## src/rtl/bvh_trav_ctrl_pkg.sv

```systemverilog
// rtl/bvh_trav_ctrl_pkg.sv - shared types for the BVH traversal controller
package bvh_trav_ctrl_pkg;

    localparam int T_W   = 49;
    localparam int IDX_W = 16;

    typedef logic signed [T_W-1:0] t_val_t;

    typedef struct packed {
        t_val_t min;
        t_val_t max;
    } range_t;

    typedef struct packed {
        t_val_t x;
        t_val_t y;
        t_val_t z;
    } vec_t;

    typedef enum logic [2:0] {
        ST_IDLE,
        ST_ISSUE,
        ST_WAIT,
        ST_LEAF,
        ST_POP,
        ST_DONE
    } trav_state_t;

    typedef struct packed {
        logic [IDX_W-1:0] idx;
        t_val_t           tmin;
    } stack_entry_t;

endpackage

```

## src/rtl/bvh_trav_ctrl_if.sv

```systemverilog
// rtl/bvh_trav_ctrl_if.sv - ray, node, result, leaf and tclose channels of the traversal controller
interface bvh_trav_ctrl_if
    import bvh_trav_ctrl_pkg::*;
#(
    parameter int NODE_IDX_W = 16,
    parameter int CNT_W      = 4
);
    logic                  ray_valid;
    logic                  ray_ready;
    logic [NODE_IDX_W-1:0] root_idx;
    range_t                ray_range;

    logic                  node_valid;
    logic                  node_ready;
    logic [NODE_IDX_W-1:0] node_idx;
    range_t                node_range;

    logic                  res_valid;
    logic                  res_hit;
    range_t                res_range;
    logic                  res_is_leaf;
    logic [NODE_IDX_W-1:0] res_first;
    logic [CNT_W-1:0]      res_count;

    logic                  leaf_valid;
    logic                  leaf_ready;
    logic [NODE_IDX_W-1:0] leaf_first;
    logic [CNT_W-1:0]      leaf_count;
    range_t                leaf_range;

    logic                  tclose_valid;
    t_val_t                tclose;
    logic                  done;
    logic                  overflow;

    modport master (
        input  ray_valid, root_idx, ray_range, node_ready,
               res_valid, res_hit, res_range, res_is_leaf, res_first, res_count,
               leaf_ready, tclose_valid, tclose,
        output ray_ready, node_valid, node_idx, node_range,
               leaf_valid, leaf_first, leaf_count, leaf_range, done, overflow
    );

    modport slave (
        output ray_valid, root_idx, ray_range, node_ready,
               res_valid, res_hit, res_range, res_is_leaf, res_first, res_count,
               leaf_ready, tclose_valid, tclose,
        input  ray_ready, node_valid, node_idx, node_range,
               leaf_valid, leaf_first, leaf_count, leaf_range, done, overflow
    );
endinterface

```

## src/rtl/bvh_trav_ctrl_stack.sv

```systemverilog
// rtl/bvh_trav_ctrl_stack.sv - LIFO of deferred siblings; only the pointer is reset
module bvh_trav_stack #(
    parameter int DATA_W = 65,
    parameter int DEPTH  = 16
) (
    input  logic              clk,
    input  logic              rst_n,
    input  logic              push_i,
    input  logic [DATA_W-1:0] push_data_i,
    input  logic              pop_i,
    output logic [DATA_W-1:0] pop_data_o,
    output logic              full_o,
    output logic              empty_o
);
    localparam int AW = $clog2(DEPTH);
    localparam logic [AW:0]   CNT_ONE = 1;
    localparam logic [AW-1:0] PTR_ONE = 1;

    logic [AW:0]       cnt_q;
    logic [DATA_W-1:0] mem_q [DEPTH];
    logic [AW-1:0]     top_ptr;

    // DEPTH is a power of two, so the count MSB alone means full
    assign full_o     = cnt_q[AW];
    assign empty_o    = (cnt_q == '0);
    assign top_ptr    = cnt_q[AW-1:0] - PTR_ONE;
    assign pop_data_o = mem_q[top_ptr];

    always_ff @(posedge clk or negedge rst_n) begin
        if (!rst_n) begin
            cnt_q <= '0;
        end else if (push_i && !full_o) begin
            cnt_q <= cnt_q + CNT_ONE;
        end else if (pop_i && !empty_o) begin
            cnt_q <= cnt_q - CNT_ONE;
        end
    end

    always_ff @(posedge clk) begin
        if (push_i && !full_o) begin
            mem_q[cnt_q[AW-1:0]] <= push_data_i;
        end
    end
endmodule

```

## src/rtl/bvh_trav_ctrl.sv

```systemverilog
// rtl/bvh_trav_ctrl.sv - per-ray BVH traversal controller with deferred-sibling stack
// Optional BVH_TRAV_STATS_EN adds stat_nodes/stat_leaves handshake counters.
module bvh_trav_ctrl
    import bvh_trav_ctrl_pkg::*;
#(
    parameter int NODE_IDX_W  = 16,
    parameter int STACK_DEPTH = 16,
    parameter int CNT_W       = 4
) (
    input  logic               clk,
    input  logic               rst_n,
    bvh_trav_ctrl_if.master    bus
`ifdef BVH_TRAV_STATS_EN
    ,
    output logic [31:0]        stat_nodes,
    output logic [31:0]        stat_leaves
`endif
);
    localparam int SE_W = NODE_IDX_W + T_W;
    localparam logic [NODE_IDX_W-1:0] IDX_ONE = 1;

    trav_state_t           state_q, state_d;
    logic [NODE_IDX_W-1:0] cur_idx_q, cur_idx_d;
    range_t                cur_rng_q, cur_rng_d;
    logic [NODE_IDX_W-1:0] leaf_first_q, leaf_first_d;
    logic [CNT_W-1:0]      leaf_count_q, leaf_count_d;
    range_t                leaf_range_q, leaf_range_d;
    logic                  overflow_q, overflow_d;

    logic                  push, pop, full, empty;
    logic [SE_W-1:0]       push_data, pop_data;
    logic [NODE_IDX_W-1:0] pop_idx;
    t_val_t                pop_tmin;

    assign push_data           = {bus.res_first + IDX_ONE, bus.res_range.min};
    assign {pop_idx, pop_tmin} = pop_data;

    bvh_trav_stack #(.DATA_W(SE_W), .DEPTH(STACK_DEPTH)) u_stack (
        .clk         (clk),
        .rst_n       (rst_n),
        .push_i      (push),
        .push_data_i (push_data),
        .pop_i       (pop),
        .pop_data_o  (pop_data),
        .full_o      (full),
        .empty_o     (empty)
    );

    always_comb begin
        state_d      = state_q;
        cur_idx_d    = cur_idx_q;
        cur_rng_d    = cur_rng_q;
        leaf_first_d = leaf_first_q;
        leaf_count_d = leaf_count_q;
        leaf_range_d = leaf_range_q;
        overflow_d   = overflow_q;
        push         = 1'b0;
        pop          = 1'b0;

        // Closest-hit tightening runs alongside whatever the FSM does with min
        if (state_q != ST_IDLE && bus.tclose_valid && (bus.tclose < cur_rng_q.max)) begin
            cur_rng_d.max = bus.tclose;
        end

        case (state_q)
            ST_IDLE: begin
                if (bus.ray_valid) begin
                    cur_idx_d  = bus.root_idx;
                    cur_rng_d  = bus.ray_range;
                    overflow_d = 1'b0;
                    state_d    = ST_ISSUE;
                end
            end
            ST_ISSUE: begin
                if (bus.node_ready) state_d = ST_WAIT;
            end
            ST_WAIT: begin
                if (bus.res_valid) begin
                    if (!bus.res_hit) begin
                        state_d = ST_POP;
                    end else if (bus.res_is_leaf) begin
                        leaf_first_d = bus.res_first;
                        leaf_count_d = bus.res_count;
                        leaf_range_d = bus.res_range;
                        state_d      = ST_LEAF;
                    end else begin
                        push = 1'b1;
                        if (full) overflow_d = 1'b1;
                        cur_idx_d     = bus.res_first;
                        cur_rng_d.min = bus.res_range.min;
                        state_d       = ST_ISSUE;
                    end
                end
            end
            ST_LEAF: begin
                if (bus.leaf_ready) state_d = ST_POP;
            end
            ST_POP: begin
                if (empty) begin
                    state_d = ST_DONE;
                end else begin
                    pop = 1'b1;
                    if (pop_tmin < cur_rng_q.max) begin
                        cur_idx_d     = pop_idx;
                        cur_rng_d.min = pop_tmin;
                        state_d       = ST_ISSUE;
                    end
                end
            end
            ST_DONE: state_d = ST_IDLE;
            default: state_d = ST_IDLE;
        endcase
    end

    always_ff @(posedge clk or negedge rst_n) begin
        if (!rst_n) begin
            state_q      <= ST_IDLE;
            cur_idx_q    <= '0;
            cur_rng_q    <= '0;
            leaf_first_q <= '0;
            leaf_count_q <= '0;
            leaf_range_q <= '0;
            overflow_q   <= 1'b0;
        end else begin
            state_q      <= state_d;
            cur_idx_q    <= cur_idx_d;
            cur_rng_q    <= cur_rng_d;
            leaf_first_q <= leaf_first_d;
            leaf_count_q <= leaf_count_d;
            leaf_range_q <= leaf_range_d;
            overflow_q   <= overflow_d;
        end
    end

    assign bus.ray_ready  = (state_q == ST_IDLE);
    assign bus.node_valid = (state_q == ST_ISSUE);
    assign bus.node_idx   = cur_idx_q;
    assign bus.node_range = cur_rng_q;
    assign bus.leaf_valid = (state_q == ST_LEAF);
    assign bus.leaf_first = leaf_first_q;
    assign bus.leaf_count = leaf_count_q;
    assign bus.leaf_range = leaf_range_q;
    assign bus.done       = (state_q == ST_DONE);
    assign bus.overflow   = overflow_q;

`ifdef BVH_TRAV_STATS_EN
    logic [31:0] stat_nodes_q, stat_leaves_q;

    always_ff @(posedge clk or negedge rst_n) begin
        if (!rst_n) begin
            stat_nodes_q  <= '0;
            stat_leaves_q <= '0;
        end else if (state_q == ST_IDLE && bus.ray_valid) begin
            stat_nodes_q  <= '0;
            stat_leaves_q <= '0;
        end else begin
            if (bus.node_valid && bus.node_ready) stat_nodes_q  <= stat_nodes_q + 32'd1;
            if (bus.leaf_valid && bus.leaf_ready) stat_leaves_q <= stat_leaves_q + 32'd1;
        end
    end

    assign stat_nodes  = stat_nodes_q;
    assign stat_leaves = stat_leaves_q;
`endif
endmodule

```

## src/flat_wrapper.sv

```systemverilog
// flat-port wrapper written by rule: the top's interface ports become plain ports
module bvh_trav_ctrl_flat import bvh_trav_ctrl_pkg::*;
#(
    parameter int NODE_IDX_W  = 16,
    parameter int STACK_DEPTH = 16,
    parameter int CNT_W       = 4
)
  (clk, rst_n, bus_ray_valid, bus_root_idx, bus_ray_range, bus_node_ready, bus_res_valid, bus_res_hit, bus_res_range, bus_res_is_leaf, bus_res_first, bus_res_count, bus_leaf_ready, bus_tclose_valid, bus_tclose, bus_ray_ready, bus_node_valid, bus_node_idx, bus_node_range, bus_leaf_valid, bus_leaf_first, bus_leaf_count, bus_leaf_range, bus_done, bus_overflow);
  bvh_trav_ctrl_if #(.NODE_IDX_W(NODE_IDX_W), .CNT_W(CNT_W)) bus_i ();
  input  logic clk;
  input  logic rst_n;
  input wire logic [$bits(bus_i.ray_valid)-1:0] bus_ray_valid;
  input wire logic [$bits(bus_i.root_idx)-1:0] bus_root_idx;
  input wire logic [$bits(bus_i.ray_range)-1:0] bus_ray_range;
  input wire logic [$bits(bus_i.node_ready)-1:0] bus_node_ready;
  input wire logic [$bits(bus_i.res_valid)-1:0] bus_res_valid;
  input wire logic [$bits(bus_i.res_hit)-1:0] bus_res_hit;
  input wire logic [$bits(bus_i.res_range)-1:0] bus_res_range;
  input wire logic [$bits(bus_i.res_is_leaf)-1:0] bus_res_is_leaf;
  input wire logic [$bits(bus_i.res_first)-1:0] bus_res_first;
  input wire logic [$bits(bus_i.res_count)-1:0] bus_res_count;
  input wire logic [$bits(bus_i.leaf_ready)-1:0] bus_leaf_ready;
  input wire logic [$bits(bus_i.tclose_valid)-1:0] bus_tclose_valid;
  input wire logic [$bits(bus_i.tclose)-1:0] bus_tclose;
  output wire logic [$bits(bus_i.ray_ready)-1:0] bus_ray_ready;
  output wire logic [$bits(bus_i.node_valid)-1:0] bus_node_valid;
  output wire logic [$bits(bus_i.node_idx)-1:0] bus_node_idx;
  output wire logic [$bits(bus_i.node_range)-1:0] bus_node_range;
  output wire logic [$bits(bus_i.leaf_valid)-1:0] bus_leaf_valid;
  output wire logic [$bits(bus_i.leaf_first)-1:0] bus_leaf_first;
  output wire logic [$bits(bus_i.leaf_count)-1:0] bus_leaf_count;
  output wire logic [$bits(bus_i.leaf_range)-1:0] bus_leaf_range;
  output wire logic [$bits(bus_i.done)-1:0] bus_done;
  output wire logic [$bits(bus_i.overflow)-1:0] bus_overflow;
  assign bus_i.ray_valid = bus_ray_valid;
  assign bus_i.root_idx = bus_root_idx;
  assign bus_i.ray_range = bus_ray_range;
  assign bus_i.node_ready = bus_node_ready;
  assign bus_i.res_valid = bus_res_valid;
  assign bus_i.res_hit = bus_res_hit;
  assign bus_i.res_range = bus_res_range;
  assign bus_i.res_is_leaf = bus_res_is_leaf;
  assign bus_i.res_first = bus_res_first;
  assign bus_i.res_count = bus_res_count;
  assign bus_i.leaf_ready = bus_leaf_ready;
  assign bus_i.tclose_valid = bus_tclose_valid;
  assign bus_i.tclose = bus_tclose;
  assign bus_ray_ready = bus_i.ray_ready;
  assign bus_node_valid = bus_i.node_valid;
  assign bus_node_idx = bus_i.node_idx;
  assign bus_node_range = bus_i.node_range;
  assign bus_leaf_valid = bus_i.leaf_valid;
  assign bus_leaf_first = bus_i.leaf_first;
  assign bus_leaf_count = bus_i.leaf_count;
  assign bus_leaf_range = bus_i.leaf_range;
  assign bus_done = bus_i.done;
  assign bus_overflow = bus_i.overflow;
  bvh_trav_ctrl #(.NODE_IDX_W(NODE_IDX_W), .STACK_DEPTH(STACK_DEPTH), .CNT_W(CNT_W)) u_core (.clk(clk), .rst_n(rst_n), .bus(bus_i));
endmodule
```

## config.mk

```make
export PLATFORM = asap7
export DESIGN_NAME = bvh_trav_ctrl_flat
export DESIGN_NICKNAME = d
export VERILOG_FILES = /design/src/rtl/bvh_trav_ctrl_pkg.sv /design/src/rtl/bvh_trav_ctrl_if.sv /design/src/rtl/bvh_trav_ctrl_stack.sv /design/src/rtl/bvh_trav_ctrl.sv /design/src/flat_wrapper.sv
export SDC_FILE = /design/constraint.sdc
export NUM_CORES = 1
export LEC_CHECK = 0
export ABC_AREA = 1
export BUFFER_PORTS_ARGS = -buffer_cell BUFx2_ASAP7_75t_R
export CORE_MARGIN = 1
export CORE_UTILIZATION = 39
export CORNER = WC
export CTS_CLUSTER_DIAMETER = 25
export DETAILED_ROUTE_END_ITERATION = 10
export PLACE_DENSITY = 0.63
export SETUP_SLACK_MARGIN = 40.0
export SYNTH_ARGS = -nofsm -noshare
export SYNTH_HDL_FRONTEND = slang
export SYNTH_SLANG_ARGS = --single-unit
```

## constraint.sdc

```tcl
# times in ps, capacitances in fF
create_clock -name clk -period 1340 [get_ports clk]
set_clock_uncertainty 15 [all_clocks]
set_input_delay 335 -clock clk [delete_from_list [all_inputs] [get_ports clk]]
set_output_delay 335 -clock clk [all_outputs]
set_load 1 [all_outputs]
```

==> results of run 1 <==
final cells by class:
cell class              count  area, um^2  share of cell area, %
clock inverters            27        4.23                  0.394
inverters                 992        43.6                   4.06
well taps                 560        16.3                   1.52
flip-flops and latches   1281         395                   36.7
multi-input cells        4920         507                   47.2
repair buffers            708        57.1                   5.32
clock buffers             122        41.2                   3.84
tie cells                 241        10.5                  0.981
sequential cells by signal, summed over array words and instances (netlist names):
name                   flops
u_core.bus.leaf_range     98
u_core.u_stack.cnt_q       5
u_core.bus.node_range     98
u_core.bus.node_idx       16
u_core.bus.leaf_count      4
u_core.bus.leaf_first     16
u_core.state_q             3
u_core.u_stack.mem_q    1040
u_core.bus.overflow        1
metrics by stage:
| step | cells | area, um^2 |
|---|---|---|
| floorplan | 8094 | 1010 |
| global placement | 8702 | 1030 |
| detailed placement | 8702 | 1030 |
| CTS | 8851 | 1070 |
| global route | 8851 | 1070 |
| finish | 8851 | 1070 |
where the power goes:
group | switching (uW) | internal (uW) | total, uW
clock | 347 | 548 | 896
sequential | 178 | 1210 | 1400
combinational | 1580 | 970 | 2560
total | 2110 | 2730 | 4850
worst max path at each step:
stage | startpoint | endpoint | slack (ps) | cells past startpoint
2_1_floorplan | bus_tclose[47] | u_core.bus.node_range[10] | 405 | 16
3_3_place_gp | u_core.u_stack.cnt_q[0] | u_core.bus.node_range[78] | 167 | 22
3_5_place_dp | u_core.u_stack.cnt_q[0] | u_core.bus.node_range[81] | 159 | 22
4_1_cts | u_core.u_stack.cnt_q[0] | u_core.bus.node_range[81] | 151 | 22
5_1_grt | u_core.u_stack.cnt_q[0] | u_core.bus.node_idx[9] | 87 | 22
6_report | u_core.u_stack.cnt_q[0] | u_core.bus.node_range[79] | 123 | 18
kinds of logic after synthesis:
| kind of cell | Yosys count | share of synthesized area (%) |
|---|---|---|
| fa+ha+maj | 7 | 0.107 |
| simple gates | 2276 | 21.5 |
| flops | 1281 | 39.6 |
| xor+xnor | 42 | 0.676 |
| other cells | 1 | 0.00439 |
| compound gates | 2595 | 28.6 |
| buf+inv | 1652 | 9.56 |
cells in the mapped netlist, drive strengths merged (47+ instances only):
cell,instances
DFFASRHQN,241
OAI21,377
NOR2,1091
INV,992
BUF,660
AO21,1119
OAI22,269
AOI22,223
AND2,47
DFFHQN,1040
AO221,75
OA21,155
NOR3,62
NAND3,108
AOI21,286
AND3,301
NAND2,623
layer usage:
| layer | share of wire, % | wire length, um | track usage, % |
|---|---|---|---|
| M2 | 35 | 10400 | 27.3 |
| M3 | 51 | 15300 | 27.4 |
| M4 | 9.7 | 2920 | 2.44 |
| M5 | 4.5 | 1340 | 3.36 |
| M6 | 0 | 0 | 0 |
| M7 | 0.030 | 9 | 0 |
==> run metrics, run 1 <==
largest fanout on the critical path 69; critical path data required time around 1400 ps; area leader, netlist DFFHQNx1; reg2reg end u_core.bus.node_range[79]; Synthesis Warnings 1; DP HPWL 20400 um; buffer and inverter count on the worst path 3; Setup CP Type reg2reg; Hold Vio Cnt, Final 0; part of the Yosys area used for sequential elements 39.6%; RSZ-0062 raised after global routing no; Detailed Routing Iterations Pass 1 4; Core Footprint about 0.0025 mm^2; Finished Core Util 42.4%; hold depth 1; crit share post-route between 90% and 100%; maximum clock frequency a little over 0.8 GHz; Slew Limit Headroom between 6 and 7%; CTS tree done; CTS H-tree depth 3; post-route setup slack about 120 ps; GRT overflow 0; clk root buf BUFx16f; Critical Path Slowest Stage Cell DFFASRHQNx1; nets 8516; vias in the first global route 64600; largest net degree at the start of global routing 80; count of cell types in the netlist between 40 and 50; Synth Area per Inst roughly 0.13 um^2; outcome finished clean; hold path endpoint u_core.bus.node_range[89]; Syn Inst Count a little under 8000; count of pins over their slew limit 0; Filler Cell Count around 12000; Total GRT Usage 12.5%; reg2reg setup slack around 120 ps; pre-CTS WS around 160 ps; cells along the critical path BUFx5 > NOR2x1 > BUFx5 > AOI22x1 > AOI21x1 > OAI21x1 > NAND2x1 > XOR2x2 > NAND2x1 > NOR2x1 > NAND2x1 > OAI21x1 > OAI21x1 > AOI21x1 > NOR2x2 > BUFx5 > NAND2x1 > OAI21x1; highest-count cells in the layout ignoring fill and taps 1119 x AO21x1, 1089 x NOR2x1, 1040 x DFFHQNx1, 982 x INVx1, 604 x BUFx2; Peak VDD IR around 2200 uV; Final Critical Period 1217 ps; IO Count between 500 and 600; # port buffers 526; Vias ~74000; Worst Max-Slew Pin Slew 300 ps; Starting Density 39.3%; reg2reg start u_core.u_stack.cnt_q[0]; Synth Flop Type DFFHQNx1; commonest non-fill, non-tap cell in the layout AO21x1; Routed WL 29900 um; Crit path max-delay family simple AND/OR/NAND/NOR gates; Die Span X 52.6 um; layout cell share with drive strength beyond 1 about 14%; Tot Pwr 4850 uW; die extent in y roughly 53 um; hold path startpoint u_core.bus.node_range[89]; first-pass GRT wire length approximately 42000 um; gp weighted congestion 0.601; cell area power density 4520 mW/mm^2; Worst Setup Start Kind flip-flop; Worst-path clk slew 22 ps; Setup violations, final 0; Num CTS Buffers 80; Post-CTS Resized 0; Clock Sinks about 1300; Static Leak 12.0 uW; area grow syn2layout 7.81%; hold_ws slightly below 70 ps; Iter 0 DRT Violations around 1600; Setup TNS Final 0 ps; asr flop ratio synth around a fifth; WP data arrival 1300 ps; Synth area leaders DFFHQNx1 30%, AO21x1 9.8%, NOR2x1 9.6%; Synth Register Bits 1281; HP Class reg2reg; r2r worst-path depth 18; area of the mapped netlist roughly 1000 um^2; die area approximately 0.0028 mm^2; Via density 8.36; antenna cells 0; total setup buffers inserted after CTS 0; Clock Path Buffers 3; Post-DRT Antenna Nets 0; Crit. End Element flip-flop; Synth top area share 30.4%; Max Cap Viol 0; hold buffer count at cts 0; wire per inst 3.38 um; critical path's largest stage delay ~190 ps; Cell Rows about 190; DRC 0; Clock Latency Late Sink 142 ps
Note: power is estimated with default switching activity, not from simulation.
==> run 2, diff against run 1 <==
==> constraint.sdc (replaced) <==
# times in ps, capacitances in fF
create_clock -name clk -period 1480 [get_ports clk]
set_clock_uncertainty 15 [all_clocks]
set_input_delay 370 -clock clk [delete_from_list [all_inputs] [get_ports clk]]
set_output_delay 370 -clock clk [all_outputs]
set_load 1 [all_outputs]
==> run metrics, run 2 (synthesis results as in run 1) <==
largest fanout on the critical path 38 (-45%); Worst Setup Start Kind flip-flop; Static Leak 11.9 uW (-0.65%); Post-DRT Antenna Nets 0 (unchanged); critical path data required time 1563 ps (+139 ps); Setup TNS Final 0 ps (unchanged); GRT overflow 0 (unchanged); WP data arrival 1336 ps (+36 ps); largest net degree at the start of global routing 83 (+3.8%); Core Footprint 0.00254 mm^2 (unchanged); Peak VDD IR 2020 uV (-9.7%); Num CTS Buffers 78 (-2.5%); Vias 73400 (-0.86%); Detailed Routing Iterations Pass 1 5 (+1); hold buffer count at cts 0 (unchanged); Hold Vio Cnt, Final 0 (unchanged); DRC 0 (unchanged); Routed WL 29400 um (-1.8%); antenna cells 0 (unchanged); Clock Path Buffers 3 (unchanged); Cell Rows 186 (unchanged); Total GRT Usage 12.3% (-0.19 points); hold_ws 67.4 ps (-0.262 ps); Worst-path clk slew 22 ps (about the same); Die Span X 52.6 um (unchanged); maximum clock frequency 0.798 GHz (-2.9%); HP Class reg2reg; Max Cap Viol 0 (unchanged); Setup CP Type reg2reg; Final Critical Period 1254 ps (+36.7 ps); die area 0.00276 mm^2 (unchanged); layout cell share with drive strength beyond 1 14.0% (-0.29 points); highest-count cells in the layout ignoring fill and taps 1119 x AO21x1, 1089 x NOR2x1, 1040 x DFFHQNx1, 983 x INVx1, 590 x NAND2x1; Starting Density 39.3% (unchanged); nets 8491 (-0.29%); commonest non-fill, non-tap cell in the layout AO21x1; Via density 8.32 (-0.56%); Tot Pwr 4360 uW (-10%); crit share post-route 84.7% (-6.1 points); flip-flop count of the largest register after layout 1040 (unchanged); Clock Latency Late Sink 142 ps (about the same); DP HPWL 20000 um (-1.8%); Slew Limit Headroom 1.81% (-4.4 points); die extent in y 52.6 um (unchanged); cell area power density 4070 mW/mm^2 (-9.8%); CTS tree done; first-pass GRT wire length 41500 um (-1.1%); vias in the first global route 64300 (-0.49%); gp weighted congestion 0.606 (+0.70%); total setup buffers inserted after CTS 0 (unchanged); # port buffers 526 (unchanged); CTS H-tree depth 3 (unchanged); count of pins over their slew limit 0 (unchanged); pre-CTS WS 267 ps (+108 ps); RSZ-0062 raised after global routing no; wire per inst 3.33 um (-1.5%); clk root buf BUFx16f; Worst Max-Slew Pin Slew 314 ps (+14.1 ps); Post-CTS Resized 0 (unchanged); post-route setup slack 226 ps (+103 ps); Iter 0 DRT Violations 1594 (+1.1%); Setup violations, final 0 (unchanged); outcome finished clean; area grow syn2layout 7.46%; Clock Sinks 1281 (unchanged); Crit. End Element flip-flop; IO Count 527 (unchanged)
run 2: cell types whose count changed in the layout (fill, tap and decap cells not counted), sizes merged:
cell	before	now
INV	1012	1019
BUF	830	793
CKINVDC	7	10
run 2: power by group:
group,leakage (uW),switching (uW),internal (uW)
clock network,0.923,321,465
registers,3.84,161,1100
logic,7.12,1430,878
run 2: worst paths after layout:
| check | from | to | slack, ps | depth (start not counted) |
|---|---|---|---|---|
| max | u_core.u_stack.cnt_q[0] | u_core.bus.node_idx[11] | 226 | 19 |
| min | u_core.bus.node_range[54] | u_core.bus.node_range[54] | 67 | 1 |
| max reg2reg | u_core.u_stack.cnt_q[0] | u_core.bus.node_idx[11] | 226 | 19 |
| min reg2reg | u_core.bus.node_range[54] | u_core.bus.node_range[54] | 67 | 1 |
| max in group asynchronous | rst_n | u_core.bus.leaf_first[6] | 902 | 3 |
| min in group asynchronous | rst_n | u_core.bus.leaf_range[31] | 219 | 1 |
run 2: stage by stage:
stage,instance area (um^2),instances,util (%)
finish,1070,8824,42.2
global route,1070,8824,42.2
CTS,1070,8824,42.2
detailed placement,1030,8679,40.5
global placement,1030,8679,40.5
floorplan,1010,8094,-
run 2: metal layers:
layer | vias to the layer above | routed length (um) | global-route usage, %
M7 | - | 15 | 0.0378
M5 | 8 | 1210 | 3.05
M3 | 4895 | 15300 | 27.4
M6 | 8 | 0 | 0
M1 | 26300 | - | -
M2 | 41400 | 10100 | 26.7
M4 | 804 | 2820 | 2.31
run 2: worst max-delay path, stage by stage, from the launching register on:
cell and delay, ps:
DFFASRHQNx1 174, BUFx3 105, NAND3x2 40, XOR2x2 141, BUFx5 120, AOI21x1 41
NAND2x1 39, AOI21x1 24, NOR2x1 23, NOR2x1 27, NAND2x1 34, NOR2x1 27
NAND2x1 36, NOR2x1 45, OAI21x1 26, AOI21x1 37, NOR2x2 44, BUFx6f 68
NAND2x2 30, OAI21x1 18
run 2: area by class of cell:
type | count | area [um^2]
Clock inverter | 37 | 6.44
Clock buffer | 108 | 37.9
Fill cell | 12200 | 1460
Multi-Input combinational cell | 4920 | 507
Timing Repair Buffer | 685 | 54.8
Tap cell | 560 | 16.3
Sequential cell | 1281 | 395
Tie cell | 241 | 10.5
Inverter | 992 | 43.6
==> run 3, diff against run 2 <==
==> constraint.sdc (replaced) <==
# times in ps, capacitances in fF
create_clock -name clk -period 1270 [get_ports clk]
set_clock_uncertainty 15 [all_clocks]
set_input_delay 317.5 -clock clk [delete_from_list [all_inputs] [get_ports clk]]
set_output_delay 317.5 -clock clk [all_outputs]
set_load 1 [all_outputs]
==> run metrics, run 3 (synthesis results as in run 1) <==
buffer and inverter count on the worst path 5 (+2); commonest non-fill, non-tap cell in the layout AO21x1; Tot Pwr 5140 uW (+18%); WL M4 2920 um (+3.5%); DRC 0 (unchanged); Post-DP Area 0.00103 mm^2 (+0.27%); Cell Count, Final, Fillers Out 8852 (+0.32%); DP HPWL 20200 um (+0.93%); Peak VDD IR 2920 uV (+45%); CTS H-tree depth 3 (unchanged); Total GRT Usage 12.5% (+0.19 points); first-pass GRT wire length 41900 um (+1.1%); WP data arrival 1292 ps (-44 ps); gp weighted congestion 0.587 (-3.0%); critical path's largest stage delay 189 ps (+15 ps); die area 0.00276 mm^2 (unchanged); Worst Max-Slew Pin Slew 290 ps (-23.7 ps); Setup TNS Final 0 ps (unchanged); hold buffer count at cts 0 (unchanged); Clock Sinks 1281 (unchanged); Worst-path clk slew 23 ps (about the same); Post-CTS Resized 0 (unchanged); Cell Rows 186 (unchanged); Via density 8.36 (+0.46%); outcome finished clean; FF+latch area 395 um^2 (unchanged); cells along the critical path INVx3 > NOR2x1 > BUFx3 > BUFx3 > AOI22x1 > AOI21x1 > OAI21x1 > NAND2x1 > XOR2x2 > NAND2x1 > NOR2x1 > NAND2x1 > AOI21x1 > OAI21x1 > AOI21x1 > NOR2x2 > BUFx6f > BUFx6f > NAND2x2 > OAI21x1; CTS tree done; layout cell share with drive strength beyond 1 14.3% (+0.30 points); total setup buffers inserted after CTS 0 (unchanged); Iter 0 DRT Violations 1564 (-1.9%); # port buffers 526 (unchanged); largest fanout on the critical path 31 (-18%); clk root buf BUFx16f; Setup violations, final 0 (unchanged); critical path data required time 1354 ps (-209 ps); Clock Path Buffers 3 (unchanged); footprint of the multi-input gates 507 um^2 (unchanged); Crit path max-delay family buffers and inverters; Max Cap Viol 0 (unchanged); Filler Cell Count 12100 (-0.62%); Slew Limit Headroom 9.23% (+7.4 points); count of pins over their slew limit 0 (unchanged); Critical Path Slowest Stage Cell DFFASRHQNx1; nets 8519 (+0.33%); area grow syn2layout 7.92%; Hold Vio Cnt, Final 0 (unchanged); die extent in y 52.6 um (unchanged); vias in the first global route 64700 (+0.52%); Num CTS Buffers 78 (unchanged); HP Class reg2reg; highest-count cells in the layout ignoring fill and taps 1119 x AO21x1, 1089 x NOR2x1, 1040 x DFFHQNx1, 982 x INVx1; M2 wire length 10200 um (+0.91%); Detailed Routing Iterations Pass 1 6 (+1); crit share post-route 95.1% (+10 points); Final Critical Period 1208 ps (-45.6 ps); IO Count 527 (unchanged); Die Span X 52.6 um (unchanged); RSZ-0062 raised after global routing no; Setup CP Type reg2reg; antenna cells 0 (unchanged); Starting Density 39.3% (unchanged); Crit. End Element flip-flop; Vias 74000 (+0.78%); Static Leak 12.0 uW (+1.0%); DP Cell Count 8707 (+0.32%); wire per inst 3.38 um (+1.4%); Clock Latency Late Sink 143 ps (about the same); largest net degree at the start of global routing 88 (+6.0%); final instance area 0.00108 mm^2 (+0.43%); M3 wire length 15500 um (+1.6%); cell area power density 4770 mW/mm^2 (+17%); GRT overflow 0 (unchanged); maximum clock frequency 0.828 GHz (+3.8%); Core Footprint 0.00254 mm^2 (unchanged); Worst Setup Start Kind flip-flop; flip-flop count of the largest register after layout 1040 (unchanged); Post-DRT Antenna Nets 0 (unchanged); Routed WL 29900 um (+1.7%)
run 3: report_power, final:
| group | switching [uW] | total, uW | internal [uW] |
|---|---|---|---|
| registers | 189 | 1470 | 1280 |
| clock network | 371 | 958 | 585 |
| logic | 1670 | 2700 | 1030 |
run 3: cell type report:
cell class	count	area share (%)
clock inverters	33	0.465
repair buffers	713	5.36
well taps	560	1.52
inverters	992	4.05
tie cells	241	0.980
flip-flops and latches	1281	36.7
clock buffers	112	3.82
multi-input cells	4920	47.1
run 3: final timing paths:
kind                                    startpoint                   endpoint  slack [ps]  cells after the start
min in group asynchronous                    rst_n  u_core.bus.leaf_range[31]         178                      1
max                        u_core.u_stack.cnt_q[1]     u_core.bus.node_idx[6]          62                     20
max reg2reg                u_core.u_stack.cnt_q[1]     u_core.bus.node_idx[6]          62                     20
max in group asynchronous                    rst_n  u_core.bus.leaf_first[12]         717                      3
min reg2reg                 u_core.bus.node_idx[3]     u_core.bus.node_idx[3]          68                      1
min                         u_core.bus.node_idx[3]     u_core.bus.node_idx[3]          68                      1
run 3: per-stage QoR:
step                utilization, %  setup WS [ps]  hold slack (ps)
finish                        42.4           61.8             68.0
CTS                           42.4            107             67.7
detailed placement            40.6            105             66.7
floorplan                        -            352             63.9
global placement              40.6            126             67.5
global route                  42.4           42.6             69.6
run 3: per-layer routing:
| metal | vias to the layer above | part of all wire, % | track usage, % |
|---|---|---|---|
| M1 | 26400 | - | - |
| M2 | 41800 | 34 | 26.9 |
| M3 | 5010 | 52 | 27.8 |
| M4 | 822 | 9.8 | 2.59 |
| M5 | 14 | 4.1 | 3.07 |
| M6 | 11 | 0.027 | 0.00222 |
| M7 | - | 0.13 | 0.127 |
run 3: worst register-to-register path, stage by stage, from the launching register on:
cell         delay (ps)
DFFASRHQNx1         189
INVx3               104
NOR2x1               39
BUFx3                54
BUFx3                94
AOI22x1              66
AOI21x1              27
OAI21x1              27
NAND2x1              53
XOR2x2               56
NAND2x1              22
NOR2x1               40
NAND2x1              61
AOI21x1              41
OAI21x1              31
AOI21x1              36
NOR2x2               31
BUFx6f               43
BUFx6f               88
NAND2x2              41
OAI21x1              15
